==> config.mk <==
export PLATFORM = asap7
export DESIGN_NAME = solver_sequencer
export DESIGN_NICKNAME = d
export VERILOG_FILES = /design/src/rtl/solver_sequencer.sv
export SDC_FILE = /design/constraint.sdc
export NUM_CORES = 1
export LEC_CHECK = 0
export ABC_AREA = 0
export BUFFER_PORTS_ARGS = -buffer_cell BUFx2_ASAP7_75t_R
export CORE_UTILIZATION = 40
export CORNER = TC
export CTS_BUF_LIST = BUFx4_ASAP7_75t_R BUFx8_ASAP7_75t_R
export DETAILED_ROUTE_END_ITERATION = 8
export GPL_ROUTABILITY_DRIVEN = 0
export SLEW_MARGIN = 20
export SYNTH_ARGS = -nofsm -noshare
export SYNTH_HDL_FRONTEND = slang
export SYNTH_SLANG_ARGS = --single-unit
==> constraint.sdc <==
# times in ps, capacitances in fF
create_clock -name clk -period 600 [get_ports clk]
set_clock_uncertainty 10 [all_clocks]
set_input_delay 60 -clock clk [delete_from_list [all_inputs] [get_ports clk]]
set_output_delay 60 -clock clk [all_outputs]
set_load 5 [all_outputs]
==> src/rtl/solver_sequencer.sv <==
// Sequencer for the division-table solver: streams ROM entries into the pipeline,
// tracks in-flight work and accumulates results. Optional: SOLVER_SEQ_OVERFLOW_DETECT_EN.
module solver_sequencer #(
  parameter int ENTRY_COUNT = 468,
  parameter int ADDR_W      = 9,
  parameter int DATA_W      = 64,
  parameter int INFLIGHT_W  = 6
) (
  input  logic              clk,
  input  logic              rst,
  input  logic              start,
  output logic [ADDR_W-1:0] rom_addr,
  output logic              rom_rd_en,
  output logic              issue_valid,
  input  logic              issue_ready,
  input  logic              res_valid,
  input  logic [DATA_W-1:0] res_data,
  output logic [DATA_W-1:0] total_sum,
  output logic [15:0]       contrib_count,
  output logic              busy,
  output logic              done,
  output logic              proto_err,
  output logic              overflow
);

  localparam int CNT_W = ADDR_W + 1;
  localparam logic [CNT_W-1:0] LAST = CNT_W'(ENTRY_COUNT);

  typedef enum logic [1:0] {S_IDLE, S_RUN, S_DRAIN, S_DONE} state_t;

  state_t                r_state, w_next;
  logic [CNT_W-1:0]      r_issued;
  logic                  r_issue_valid;
  logic [INFLIGHT_W-1:0] r_inflight;
  logic [DATA_W-1:0]     r_sum;
  logic [15:0]           r_count;
  logic                  r_proto_err;
  logic                  w_rd_en, w_hs, w_last_hs, w_enter_run, w_idle_res;
  logic [DATA_W-1:0]     w_sum_nxt;

  // At most one read is outstanding, so once every read has been issued the
  // entry sitting in the output register is the last one.
  assign w_rd_en     = (r_state == S_RUN) && (r_issued < LAST) && (!r_issue_valid || issue_ready);
  assign w_hs        = r_issue_valid && issue_ready;
  assign w_last_hs   = (r_state == S_RUN) && w_hs && (r_issued == LAST);
  assign w_enter_run = start && ((r_state == S_IDLE) || (r_state == S_DONE));
  assign w_idle_res  = (r_inflight == '0) || (r_state == S_IDLE) || (r_state == S_DONE);

  always_ff @(posedge clk or posedge rst) begin
    if (rst) r_state <= S_IDLE;
    else     r_state <= w_next;
  end

  always_comb begin
    w_next = r_state;
    case (r_state)
      S_IDLE:  if (start) w_next = S_RUN;
      S_RUN:   if (w_last_hs) w_next = S_DRAIN;
      S_DRAIN: if (r_inflight == '0) w_next = S_DONE;
      S_DONE:  if (start) w_next = S_RUN;
      default: w_next = S_IDLE;
    endcase
  end

  always_ff @(posedge clk or posedge rst) begin
    if (rst) begin
      r_issued      <= '0;
      r_issue_valid <= 1'b0;
    end else begin
      if (w_enter_run)  r_issued <= '0;
      else if (w_rd_en) r_issued <= r_issued + 1'b1;
      if (w_rd_en)          r_issue_valid <= 1'b1;
      else if (issue_ready) r_issue_valid <= 1'b0;
    end
  end

  // Simultaneous issue and retire cancel; a stray result never drives it negative.
  always_ff @(posedge clk or posedge rst) begin
    if (rst) begin
      r_inflight <= '0;
    end else if (w_hs && !res_valid) begin
      r_inflight <= r_inflight + 1'b1;
    end else if (!w_hs && res_valid && (r_inflight != '0)) begin
      r_inflight <= r_inflight - 1'b1;
    end
  end

`ifdef SOLVER_SEQ_OVERFLOW_DETECT_EN
  logic [DATA_W:0] w_add_full;
  logic            r_overflow;
  assign w_add_full = {1'b0, r_sum} + {1'b0, res_data};
  assign w_sum_nxt  = w_add_full[DATA_W-1:0];
  always_ff @(posedge clk or posedge rst) begin
    if (rst)                               r_overflow <= 1'b0;
    else if (w_enter_run)                  r_overflow <= 1'b0;
    else if (res_valid && w_add_full[DATA_W]) r_overflow <= 1'b1;
  end
  assign overflow = r_overflow;
`else
  assign w_sum_nxt = r_sum + res_data;
  assign overflow  = 1'b0;
`endif

  always_ff @(posedge clk or posedge rst) begin
    if (rst) begin
      r_sum       <= '0;
      r_count     <= '0;
      r_proto_err <= 1'b0;
    end else if (w_enter_run) begin
      r_sum       <= '0;
      r_count     <= '0;
      r_proto_err <= 1'b0;
    end else if (res_valid) begin
      r_sum   <= w_sum_nxt;
      r_count <= r_count + 16'd1;
      if (w_idle_res) r_proto_err <= 1'b1;
    end
  end

  assign rom_addr      = r_issued[ADDR_W-1:0];
  assign rom_rd_en     = w_rd_en;
  assign issue_valid   = r_issue_valid;
  assign total_sum     = r_sum;
  assign contrib_count = r_count;
  assign busy          = (r_state == S_RUN) || (r_state == S_DRAIN);
  assign done          = (r_state == S_DONE);
  assign proto_err     = r_proto_err;

endmodule
==> results.txt, run 1 <==
The repair_antennas step left the layout with diodes totalling 0. At the worst endpoint, the required time is between 600 and 700 ps. The die covers ~470 um2. The max-slew violation count is 0. The number of DRC violations after detailed routing is 0.

The largest area contributor in the synthesized netlist is DFFASRHQNx1_ASAP7_75t_R. Across every metal layer, demand over resource in global routing totals 10.38%. Power comes to ~2.2 mW.

Across the run, the number of max-cap violations was 0. The M4 layer wire length in the routed design is approximately 360 um. The kind of end point of the critical path is a flip-flop. The actual transition at the worst max-transition pin came out at between 150 and 200 ps. The flow ran to the end, and the final reports show no timing, DRC or antenna violations. Setup repair after global routing left no endpoint under its margin.

In this run the cell area measured after placement is ~170 um2. The number of nets in the layout came out at roughly 1600. For this run, the leading register cell type out of synthesis is DFFASRHQNx1_ASAP7_75t_R. The warning count from the yosys run came out at 1. The clock period minus final worst setup slack came out at around 510 ps.

The sequential cells in the finished layout cover a total of between 30 and 40 um2. The number of rows in the core area is between 70 and 80. Sequential elements use around 25% of the synthesized area.

Sorting the synthesized cells by area gives the leading types as DFFASRHQNx1_ASAP7_75t_R, XNOR2x2_ASAP7_75t_R, AND2x2_ASAP7_75t_R. For this block, wires on M2 add up to 1597 um. The die is between 20 and 25 um wide.

The cell family contributing the most delay on the critical path is compound AO/OA/AOI/OAI gates. The area growth from synthesis to layout is 13.69%. The proportion of synthesized flip-flops having asynchronous set or reset is 100.0%. After synthesis the cells add up to 153.9 um2.

Hold timing on the final database bottoms out at a slack of about 11 ps. The most critical setup path has its startpoint at total_sum[0]. The post-placement cell count is 1616. Summing over every cut layer, the via total after detailed routing is about 12000. The tree is rooted in a BUFx4_ASAP7_75t_R. The quantity of gates resized following cts came out at 0. The floorplan die height is about 22 um. The leakage power is around 130 nW.

The count of nets left with antenna violations after detail routing is 0. After detailed routing, the M3 layer carries 1919 um of wire. The maximum number of pins on one net before global-route repair came out at between 70 and 80. The clock network latency to the later pin of the worst-skew pair is between 70 and 80 ps. The routed wirelength normalized by instance count is between 2 and 2.5 um. TritonCTS built the clock tree. The clock slew at the register clock pins of the worst setup and hold paths is between 30 and 40 ps. The half-perimeter wire length of the detailed placement result came out at 3194 um.

The starting DRC count in detailed routing came out at 227. The commonest cells after synthesis are AND2x2_ASAP7_75t_R, INVx1_ASAP7_75t_R, XNOR2x2_ASAP7_75t_R, AO21x1_ASAP7_75t_R, DFFASRHQNx1_ASAP7_75t_R. The worst hold path begins at res_data[0]. The number of hold-slack violations in the final timing report is 0. Counting the buffers created by CTS gives 9. The number of search-and-repair iterations in the first detailed-routing pass came out at 4. The worst hold path belongs to the class in -> reg. The H-tree was split into 3 levels. Global routing finished with a remaining overflow of 0. The maximum vdd ir drop came out at 3048 uV. The count of buffers from port buffering came out at ~160.

The maximum clock rate is between 1500 and 2000 MHz. The number of non-filler instances in the completed layout came out at around 1600. The power per standard cell area came out at between 10000 and 15000 nW/um2. The effective utilization at floorplan is roughly two fifths. The number of global-route vias before repair came out at about 11000. The relative slew slack came out at a little over half. The wire length of the first global-routing pass came out at between 6000 and 7000 um. The final design area excluding fillers is 175.0 um2. The number of primary I/O pins came out at around 160. The footprint of the multi-input gates came out at between 100 and 150 um2. The post-route netlist has 46.92% of its cells at a drive strength greater than 1. The number of standard cells after synthesis is around 1200. Data on the critical path arrives at its endpoint at 556 ps. The tree built by TritonCTS fans out to 100 sinks. The number of distinct library cells after synthesis came out at 46. The floorplan step defined a core boundary enclosing between 300 and 400 um2. On the critical path, the stage with the largest delay is an instance of DFFASRHQNx1_ASAP7_75t_R. The most numerous cell type found on the critical path is INVx1_ASAP7_75t_R. The most numerous cell in the Yosys netlist is AND2x2_ASAP7_75t_R. By startpoint and endpoint, the worst setup path is classified as reg -> reg.

The maximum fanout count along the critical path is 3. The launch point of the worst reg-to-reg path is total_sum[0]. Counting along the longest clock path gives a buffer depth of 2. The signal on the critical path passes through INVx1, AND2x2, FAx1, INVx1, MAJx3, AO221x1, OA211x2, AOI211x1, OA31x2, OAI21x1, AO21x1, XOR2x2, AND3x1, OA21x2. Of the available clock period, the critical path in the final layout requires between 80% and 90%.

The top cell type's share of synthesized area is 24.63%. Adding up every negative setup slack in the final design gives 0 ps. The count of state elements after synthesis came out at 100. Setup violations remaining at the end of the flow were counted as 0. Dividing the detail-routed via count by the number of cells gives approximately 7.6. The synthesized area per cell is 0.1236 um2. STA classifies the critical path startpoint as a flip-flop. The post-CTS setup-driven buffer insertion count is 0. The stage delay of the slowest cell on the critical path is between 60 and 70 ps. The layout has about 2100 filler cells. The number of buffers and inverters on the critical path is 2. For this block, the routed nets add up to between 4000 and 5000 um of wire.
-- layer usage --
layer / share of wire [%] / global-route usage, % / up-vias
M1: - / - / 4668
M2: 40 / 24.30 / 6973
M3: 48 / 20.58 / 628
M4: 9.0 / 3.001 / 108
M5: 3.2 / 2.771 / 0
M6: 0 / 0 / 0
M7: 0 / 0 / -
-- sequential cells by signal, summed over array words and instances, names as in the netlist --
| register | count |
|---|---|
| r_state | 2 |
| issue_valid | 1 |
| r_inflight | 6 |
| r_issued | 10 |
| contrib_count | 16 |
| proto_err | 1 |
| total_sum | 64 |
-- power by group --
part           internal [mW]  switching [mW]
clock                 0.0361          0.0849
sequential             0.336           0.128
combinational          0.799           0.817
-- cells by family (layout without fill, tap and decap cells) --
kind of cell    after synthesis  in the layout  share of synthesized area, %
xor+xnor                    141            141                         14.77
other cells                   2            101                       0.05684
compound gates              367            367                         26.86
simple gates                440            440                         25.46
buf+inv                     168            318                         5.750
flops                       100            100                         24.63
fa+ha+maj                    27             27                         2.473
-- final cells by class --
type / count / share of cell area, %
Tap cell: 144 / 2.400
Sequential cell: 100 / 21.66
Clock inverter: 7 / 0.6916
Timing Repair Buffer: 172 / 7.558
Inverter: 130 / 3.450
Tie cell: 101 / 2.525
Multi-Input combinational cell: 975 / 61.19
Clock buffer: 9 / 0.5250
-- worst min-delay path: stages --
cell and delay [ps]:
BUFx2_ASAP7_75t_R 17, AO21x1_ASAP7_75t_R 20, AND3x1_ASAP7_75t_R 17
-- repair_timing --
| item | 4_1_cts | 5_1_grt |
|---|---|---|
| hold buffers | 1 | 3 |
| setup endpoints to repair | 0 | 0 |
| endpoints found under the hold margin | 1 | 21 |
-- final timing paths --
path / end / slack [ps] / cells past startpoint
setup / recovery: total_sum[54] / 93 / 14
hold / removal: total_sum[0] / 11 / 3
setup reg to reg: total_sum[54] / 93 / 14
hold reg to reg: r_issued[8] / 56 / 1
max in group asynchronous: total_sum[41] / 421 / 7
min in group asynchronous: r_inflight[4] / 22 / 5
-- cell usage in the layout, fill, tap and decap left out, types with 9 or more instances in the layout --
cell type / count
AO32x1_ASAP7_75t_R: 21
MAJx2_ASAP7_75t_R: 21
INVx1_ASAP7_75t_R: 112
AOI21x1_ASAP7_75t_R: 54
AND4x1_ASAP7_75t_R: 13
OR2x2_ASAP7_75t_R: 40
OR3x1_ASAP7_75t_R: 30
AO221x1_ASAP7_75t_R: 15
NOR2x1_ASAP7_75t_R: 15
INVx2_ASAP7_75t_R: 12
XOR2x2_ASAP7_75t_R: 23
OA21x2_ASAP7_75t_R: 59
OA211x2_ASAP7_75t_R: 33
TIEHIx1_ASAP7_75t_R: 100
AND3x1_ASAP7_75t_R: 95
AO22x1_ASAP7_75t_R: 26
AOI211x1_ASAP7_75t_R: 10
OAI21x1_ASAP7_75t_R: 23
AO21x1_ASAP7_75t_R: 109
BUFx2_ASAP7_75t_R: 165
BUFx4_ASAP7_75t_R: 9
DFFASRHQNx1_ASAP7_75t_R: 100
XNOR2x2_ASAP7_75t_R: 110
NAND2x1_ASAP7_75t_R: 40
AND2x2_ASAP7_75t_R: 193
-- metrics by stage --
stage	setup WS [ps]	util [%]
floorplan	109.8	-
global placement	105.5	45.24
detailed placement	94.50	45.24
CTS	89.67	45.82
global route	73.34	46.04
finish	93.03	46.04
(Power assumes the default switching activity.)
==> run 2: changes to the inputs <==
==> constraint.sdc (replaced) <==
# times in ps, capacitances in fF
create_clock -name clk -period 490 [get_ports clk]
set_clock_uncertainty 10 [all_clocks]
set_input_delay 49 -clock clk [delete_from_list [all_inputs] [get_ports clk]]
set_output_delay 49 -clock clk [all_outputs]
set_load 5 [all_outputs]
==> results.txt, run 2 (synthesized netlist as in run 1, its figures left out) <==
The run finished with clean final reports. The starting DRC count in detailed routing came out at 269 (+19%). The relative slew slack came out at 28.26% (-24 points). The fraction of final layout cells sized beyond drive strength 1 came out at 47.16% (+0.24 points). The maximum clock rate was 2093 MHz (+6.1%).

The library cell used most frequently in the layout, excluding fill and tap cells, is AND2x2_ASAP7_75t_R. The number of DRC violations after detailed routing came out at 0 (unchanged). STA classifies the critical path startpoint as a flip-flop. The H-tree depth was 3 (unchanged). The count of buffers from port buffering came out at 162 (unchanged). The max-slew violation count came out at 0 (unchanged). The number of hold-slack violations in the final timing report is 0 (unchanged). The library cells used most frequently in the layout, excluding fill and tap cells, are AND2x2_ASAP7_75t_R, BUFx2_ASAP7_75t_R, INVx1_ASAP7_75t_R, XNOR2x2_ASAP7_75t_R, AO21x1_ASAP7_75t_R. The number of primary I/O pins was 164 (unchanged). The number of global-route vias before repair came out at 11220 (+0.78%).

The die footprint came to 467.2 um2 (unchanged). The required time of the critical path came to 537 ps (-112 ps). The total CTS buffers came out at 9 (unchanged). The number of rows in the core area is 72 (unchanged). The actual transition at the worst max-transition pin is 229.6 ps (+76.55 ps).

The buffer type at the clock tree root is BUFx4_ASAP7_75t_R. The number of vias in the routed layout came out at 12480 (+0.84%). The worst endpoint data arrival time is 525 ps (-31 ps).

The overall die width came out at 21.62 um (unchanged). The period utilization came out at 97.51% (+13 points). The half-perimeter wire length of the detailed placement result came out at 3168 um (-0.82%).

The worst hold slack across all endpoints came out at 4.752 ps (-5.809 ps). The total routing usage reported by global routing was 10.39% (+0.011 points). The layout overhead on the synthesized area came to 13.74% (about the same). The count of maximum capacitance violations came out at 0 (unchanged). The path class of the tightest hold or removal check is in -> async. The total congestion overflow after global routing was 0 (unchanged). The flip-flop count of the largest register, all copies and words added was 64 (unchanged). The effective utilization at floorplan is 40.50% (unchanged). The critical path in this run is classified as reg -> reg.

The maximum fanout count along the critical path is 3 (unchanged). The via density per instance is 7.596 (+0.53%). The count of inserted antenna diode cells came out at 0 (unchanged). The final design utilization came out at 46.06% (about the same).

STA classifies the critical path endpoint as a flip-flop. The power per standard cell area came to 15520 nW/um2 (+23%). The number of nets in the layout came to 1566 (+0.32%). The routed wirelength normalized by instance count came out at 2.456 um (+0.34%). The maximum buffer depth of the clock tree came to 2 (unchanged). The sink count of the clock tree was 100 (unchanged). The number of endpoints failing setup at the final stage is 0 (unchanged).

The wire length of the first global-routing pass came out at 6039 um (+0.28%). The total detailed-routing wirelength is 4035 um (+0.65%). The floorplan die height came to 21.62 um (unchanged). The number of search-and-repair iterations in the first detailed-routing pass came to 4 (unchanged). Setup repair after global routing left no endpoint under its margin. The clock network latency to the later pin of the worst-skew pair came out at 74 ps (-2 ps).

The core region area is 380.0 um2 (unchanged). The maximum number of pins on one net before global-route repair came to 88 (+11%). The clock slew at the register clock pins of the worst setup and hold paths came out at 35 ps (+2 ps).

The count of nets left with antenna violations after detail routing is 0 (unchanged). The maximum vdd ir drop came out at 3124 uV (+2.5%). The clock period minus final worst setup slack came out at 477.8 ps (-29.15 ps).

The leakage power came to 127.2 nW (-0.14%). The clock tree from TritonCTS is built.
run 2: cell types whose count changed in the layout (fill, tap and decap cells not counted), sizes merged:
cell  delta
BUF      +6
INV      -1
run 2: per-layer routing:
metal,global-route usage (%),vias to the layer above,wire length [um]
M7,0,-,0
M6,0,0,0
M5,2.113,2,110
M4,3.237,103,395
M3,20.77,680,1923
M2,24.49,7019,1605
M1,-,4677,-
run 2: stage by stage:
stage | setup TNS [ps] | setup slack, ps | std cells | instance area [um2] | total power, mW
after floorplan | 0 | 11.04 | 1344 | 158.3 | 2.225
after global placement | 0 | 4.654 | 1620 | 172.3 | 2.551
after detailed placement | -0.5261 | -0.3980 | 1620 | 172.3 | 2.560
after CTS | 0 | 1.082 | 1641 | 174.9 | 2.716
after global routing | 0 | 0.6419 | 1643 | 175.0 | 2.821
final | 0 | 12.18 | 1643 | 175.0 | 2.717
run 2: cell type report:
cell class / instances / area (um2)
Clock buffer: 10 / 1.094
Clock inverter: 6 / 1.050
Fill cell: 2134 / 205.0
Inverter: 130 / 6.051
Multi-Input combinational cell: 975 / 107.1
Sequential cell: 100 / 37.91
Tap cell: 144 / 4.199
Tie cell: 101 / 4.418
Timing Repair Buffer: 177 / 13.27
run 2: worst paths after layout:
check,start,endpoint,slack [ps],depth (start not counted)
min reg2reg,r_issued[8],r_issued[8],54,1
max reg2reg,total_sum[0],total_sum[62],12,14
min,rst,r_inflight[1],5,3
max,total_sum[0],total_sum[62],12,14
min in group clk,start,r_state[1],8,3
max in group asynchronous,rst,total_sum[49],331,4
run 2: repair_timing:
action	4_1_cts	5_1_grt
setup buffers	2	2
pin swaps	5	6
endpoints found under the setup margin	3	6
hold buffers	3	0
gates resized for setup	0	0
hold endpoints to repair	10	0
run 2: report_power, final:
group          switching (mW)  leakage (nW)  internal (mW)
clock                   0.102          2.16         0.0489
sequential              0.155          17.6          0.412
combinational            1.01           107          0.992
run 2: worst max-delay path: stages (launching register included):
cell                     delay [ps]
DFFASRHQNx1_ASAP7_75t_R          69
INVx2_ASAP7_75t_R                11
AND2x2_ASAP7_75t_R               23
FAx1_ASAP7_75t_R                 25
INVx1_ASAP7_75t_R                14
MAJx3_ASAP7_75t_R                34
AO221x1_ASAP7_75t_R              33
OA211x2_ASAP7_75t_R              37
AOI211x1_ASAP7_75t_R             30
OA31x2_ASAP7_75t_R               43
OAI21x1_ASAP7_75t_R              19
AO21x1_ASAP7_75t_R               28
XOR2x2_ASAP7_75t_R               36
AND3x1_ASAP7_75t_R               25
OA21x2_ASAP7_75t_R               21
==> run 3: changes to the inputs <==
--- a/config.mk
+++ b/config.mk
@@ -7,7 +7,7 @@
 export LEC_CHECK = 0
 export ABC_AREA = 0
 export BUFFER_PORTS_ARGS = -buffer_cell BUFx2_ASAP7_75t_R
-export CORE_UTILIZATION = 40
+export CORE_UTILIZATION = 37
 export CORNER = TC
 export CTS_BUF_LIST = BUFx4_ASAP7_75t_R BUFx8_ASAP7_75t_R
 export DETAILED_ROUTE_END_ITERATION = 8
==> results.txt, run 3 (synthesized netlist as in run 1, its figures left out) <==
The run finished with clean final reports. The maximum clock rate was 2087 MHz (-0.29%). The path length in cells of the critical path came out at 14 (unchanged). The count of buffers from port buffering is 162 (unchanged). The total congestion overflow after global routing came out at 0 (unchanged). The number of primary I/O pins is 164 (unchanged).

The starting DRC count in detailed routing came out at 290 (+7.8%). The core region area is 412.3 um2 (+8.5%). The count of cells along the worst register-to-register path came to 14 (unchanged). The total CTS buffers is 9 (unchanged).

The clock period minus final worst setup slack is 479.2 ps (+1.409 ps). The category of the most critical setup path is reg -> reg. The area growth from synthesis to layout is 14.26%.

Leaving out fill and tap cells, the most frequent cell in the layout is AND2x2_ASAP7_75t_R. The wire length of the first global-routing pass is 6097 um (+0.96%). The max-slew violation count came out at 0 (unchanged). The worst setup path is captured at a flip-flop. The minimum setup slack after placement is -2.389 ps (-1.991 ps). The kind of cell adding the most delay to the critical path is compound AO/OA/AOI/OAI gates. The number of global-route vias before repair came out at 11150 (-0.66%). The number of DRC violations after detailed routing is 0 (unchanged).

The floorplan die height is 22.40 um (+3.6%). The maximum number of pins on one net before global-route repair is 88 (unchanged). The relative slew slack came out at 35.99% (+7.7 points).

The routed wirelength normalized by instance count came out at 2.455 um (about the same). The stage delay of the slowest cell on the critical path is 70 ps (about the same). The number of fill cells is 2217 (+3.9%). The required time of the critical path is 539 ps (+2 ps). STA classifies the critical path startpoint as a flip-flop. The leakage power came to 127.7 nW (+0.43%). The period utilization was 97.80% (+0.29 points). The count of nets left with antenna violations after detail routing came to 0 (unchanged). The min-delay analysis places its worst path in the category in -> reg.

The setup slack on the worst flop-to-flop path came to 11 ps (about the same). The count of inserted antenna diode cells is 0 (unchanged). The number of search-and-repair iterations in the first detailed-routing pass is 4 (unchanged). The top cell types in the final layout, fill and taps aside, are AND2x2_ASAP7_75t_R, BUFx2_ASAP7_75t_R, INVx1_ASAP7_75t_R, XNOR2x2_ASAP7_75t_R, AO21x1_ASAP7_75t_R. The via density per instance came to 7.557 (-0.52%). The number of hold-slack violations in the final timing report is 0 (unchanged). The clock slew at the register clock pins of the worst setup and hold paths came out at 36 ps (about the same). The overall power of the completed layout came out at 2.722 mW (+0.21%). The clock network latency to the later pin of the worst-skew pair was 75 ps (about the same). The power per standard cell area was 15480 nW/um2 (-0.25%).

Walking the worst path, the cells encountered are INVx2, AND2x4, FAx1, INVx1, MAJx3, AO221x1, OA211x2, AOI211x1, OA31x2, OAI21x1, AO21x1, XOR2x2, AND3x1, OA21x2. The slowest stage of the critical path is the DFFASRHQNx1_ASAP7_75t_R cell. The actual transition at the worst max-transition pin is 204.8 ps (-24.74 ps).

The aggregate negative setup slack came to 0 ps (unchanged). The flip-flop count of the largest register, all copies and words added came to 64 (unchanged). The register area came out at 37.91 um2 (unchanged). The number of buffers and inverters on the critical path is 2 (unchanged). The final design utilization is 42.66% (-3.4 points). The effective utilization at floorplan is 37.33% (-3.2 points). Tracing the worst setup path back leads to its startpoint at total_sum[0]. Setup repair after global routing could not meet its margin everywhere. The launch point of the worst reg-to-reg path is total_sum[0]. TritonCTS built the clock tree. The worst endpoint data arrival time was 529 ps (+4 ps). The maximum vdd ir drop is 3817 uV (+22%). The cell sitting at the root of the clock tree is a BUFx4_ASAP7_75t_R.

The footprint of the multi-input gates came out at 107.1 um2 (about the same). The slack of the critical path was 10.77 ps (-1.409 ps). The worst register-to-register path ends at total_sum[54]. The die footprint came to 501.5 um2 (+7.3%).

The number of vias in the routed layout is 12490 (+0.088%). The total detailed-routing wirelength came out at 4058 um (+0.57%). The maximum fanout count along the critical path came out at 3 (unchanged). The number of nets in the layout was 1570 (+0.26%). The total routing usage reported by global routing is 9.611% (-0.78 points). The overall die width was 22.40 um (+3.6%).

The fraction of final layout cells sized beyond drive strength 1 came out at 47.31% (+0.14 points). The sink count of the clock tree is 100 (unchanged). The number of rows in the core area is 75 (+4.2%).

The half-perimeter wire length of the detailed placement result was 3187 um (+0.60%). The count of maximum capacitance violations is 0 (unchanged). The H-tree depth is 3 (unchanged). The critical path ends at total_sum[54]. The maximum buffer depth of the clock tree came out at 2 (unchanged). The number of endpoints failing setup at the final stage was 0 (unchanged).
## run 3: layer usage
layer | global-route usage (%) | wire (um) | vias up
M1 | - | - | 4686
M2 | 23.43 | 1648 | 7002
M3 | 18.33 | 1890 | 689
M4 | 2.750 | 400 | 115
M5 | 2.552 | 118 | 0
M6 | 0 | 0 | 0
M7 | 0 | 0 | -
## run 3: worst min-delay path by stage
stage | from | to | slack, ps | cells past startpoint
floorplan | r_issued[8] | r_issued[8] | 50 | 1
global placement | r_issued[8] | r_issued[8] | 55 | 1
detailed placement | r_issued[8] | r_issued[8] | 56 | 1
CTS | rst | total_sum[7] | 2 | 2
global route | start | r_state[0] | 0.4 | 3
finish | start | r_state[1] | 8 | 3
## run 3: area by class of cell
cell class,count,share of cell area (%)
well taps,150,2.487
repair buffers,181,7.744
flip-flops and latches,100,21.56
multi-input cells,975,60.92
tie cells,101,2.512
clock buffers,9,0.5223
clock inverters,7,0.8208
inverters,130,3.441
## run 3: tightest hold or removal path, stage by stage
cell and delay (ps):
BUFx2_ASAP7_75t_R 18, AND4x1_ASAP7_75t_R 32, NOR2x1_ASAP7_75t_R 12
## run 3: power by group
group	internal, mW	total, mW	leakage [nW]	switching, mW
combinational	0.997	2.00	108	1.01
clock	0.0442	0.150	2.11	0.106
sequential	0.412	0.567	17.6	0.155
## run 3: per-stage QoR
| step | cells | area, um2 | hold slack (ps) |
|---|---|---|---|
| after floorplan | 1344 | 158.3 | 49.96 |
| after global placement | 1627 | 172.6 | 55.00 |
| after detailed placement | 1627 | 172.6 | 56.34 |
| after CTS | 1649 | 175.5 | 1.696 |
| after global routing | 1653 | 175.8 | 0.3601 |
| final | 1653 | 175.8 | 7.658 |
## run 3: timing repair
action / in CTS / in global routing
pin swaps: 4 / 11
cloned: 0 / 0
hold endpoints to repair: 2 / 2
gates resized for setup: 0 / 1
hold buffers: 2 / 1
setup buffers: 4 / 3
endpoints found under the setup margin: 3 / 6
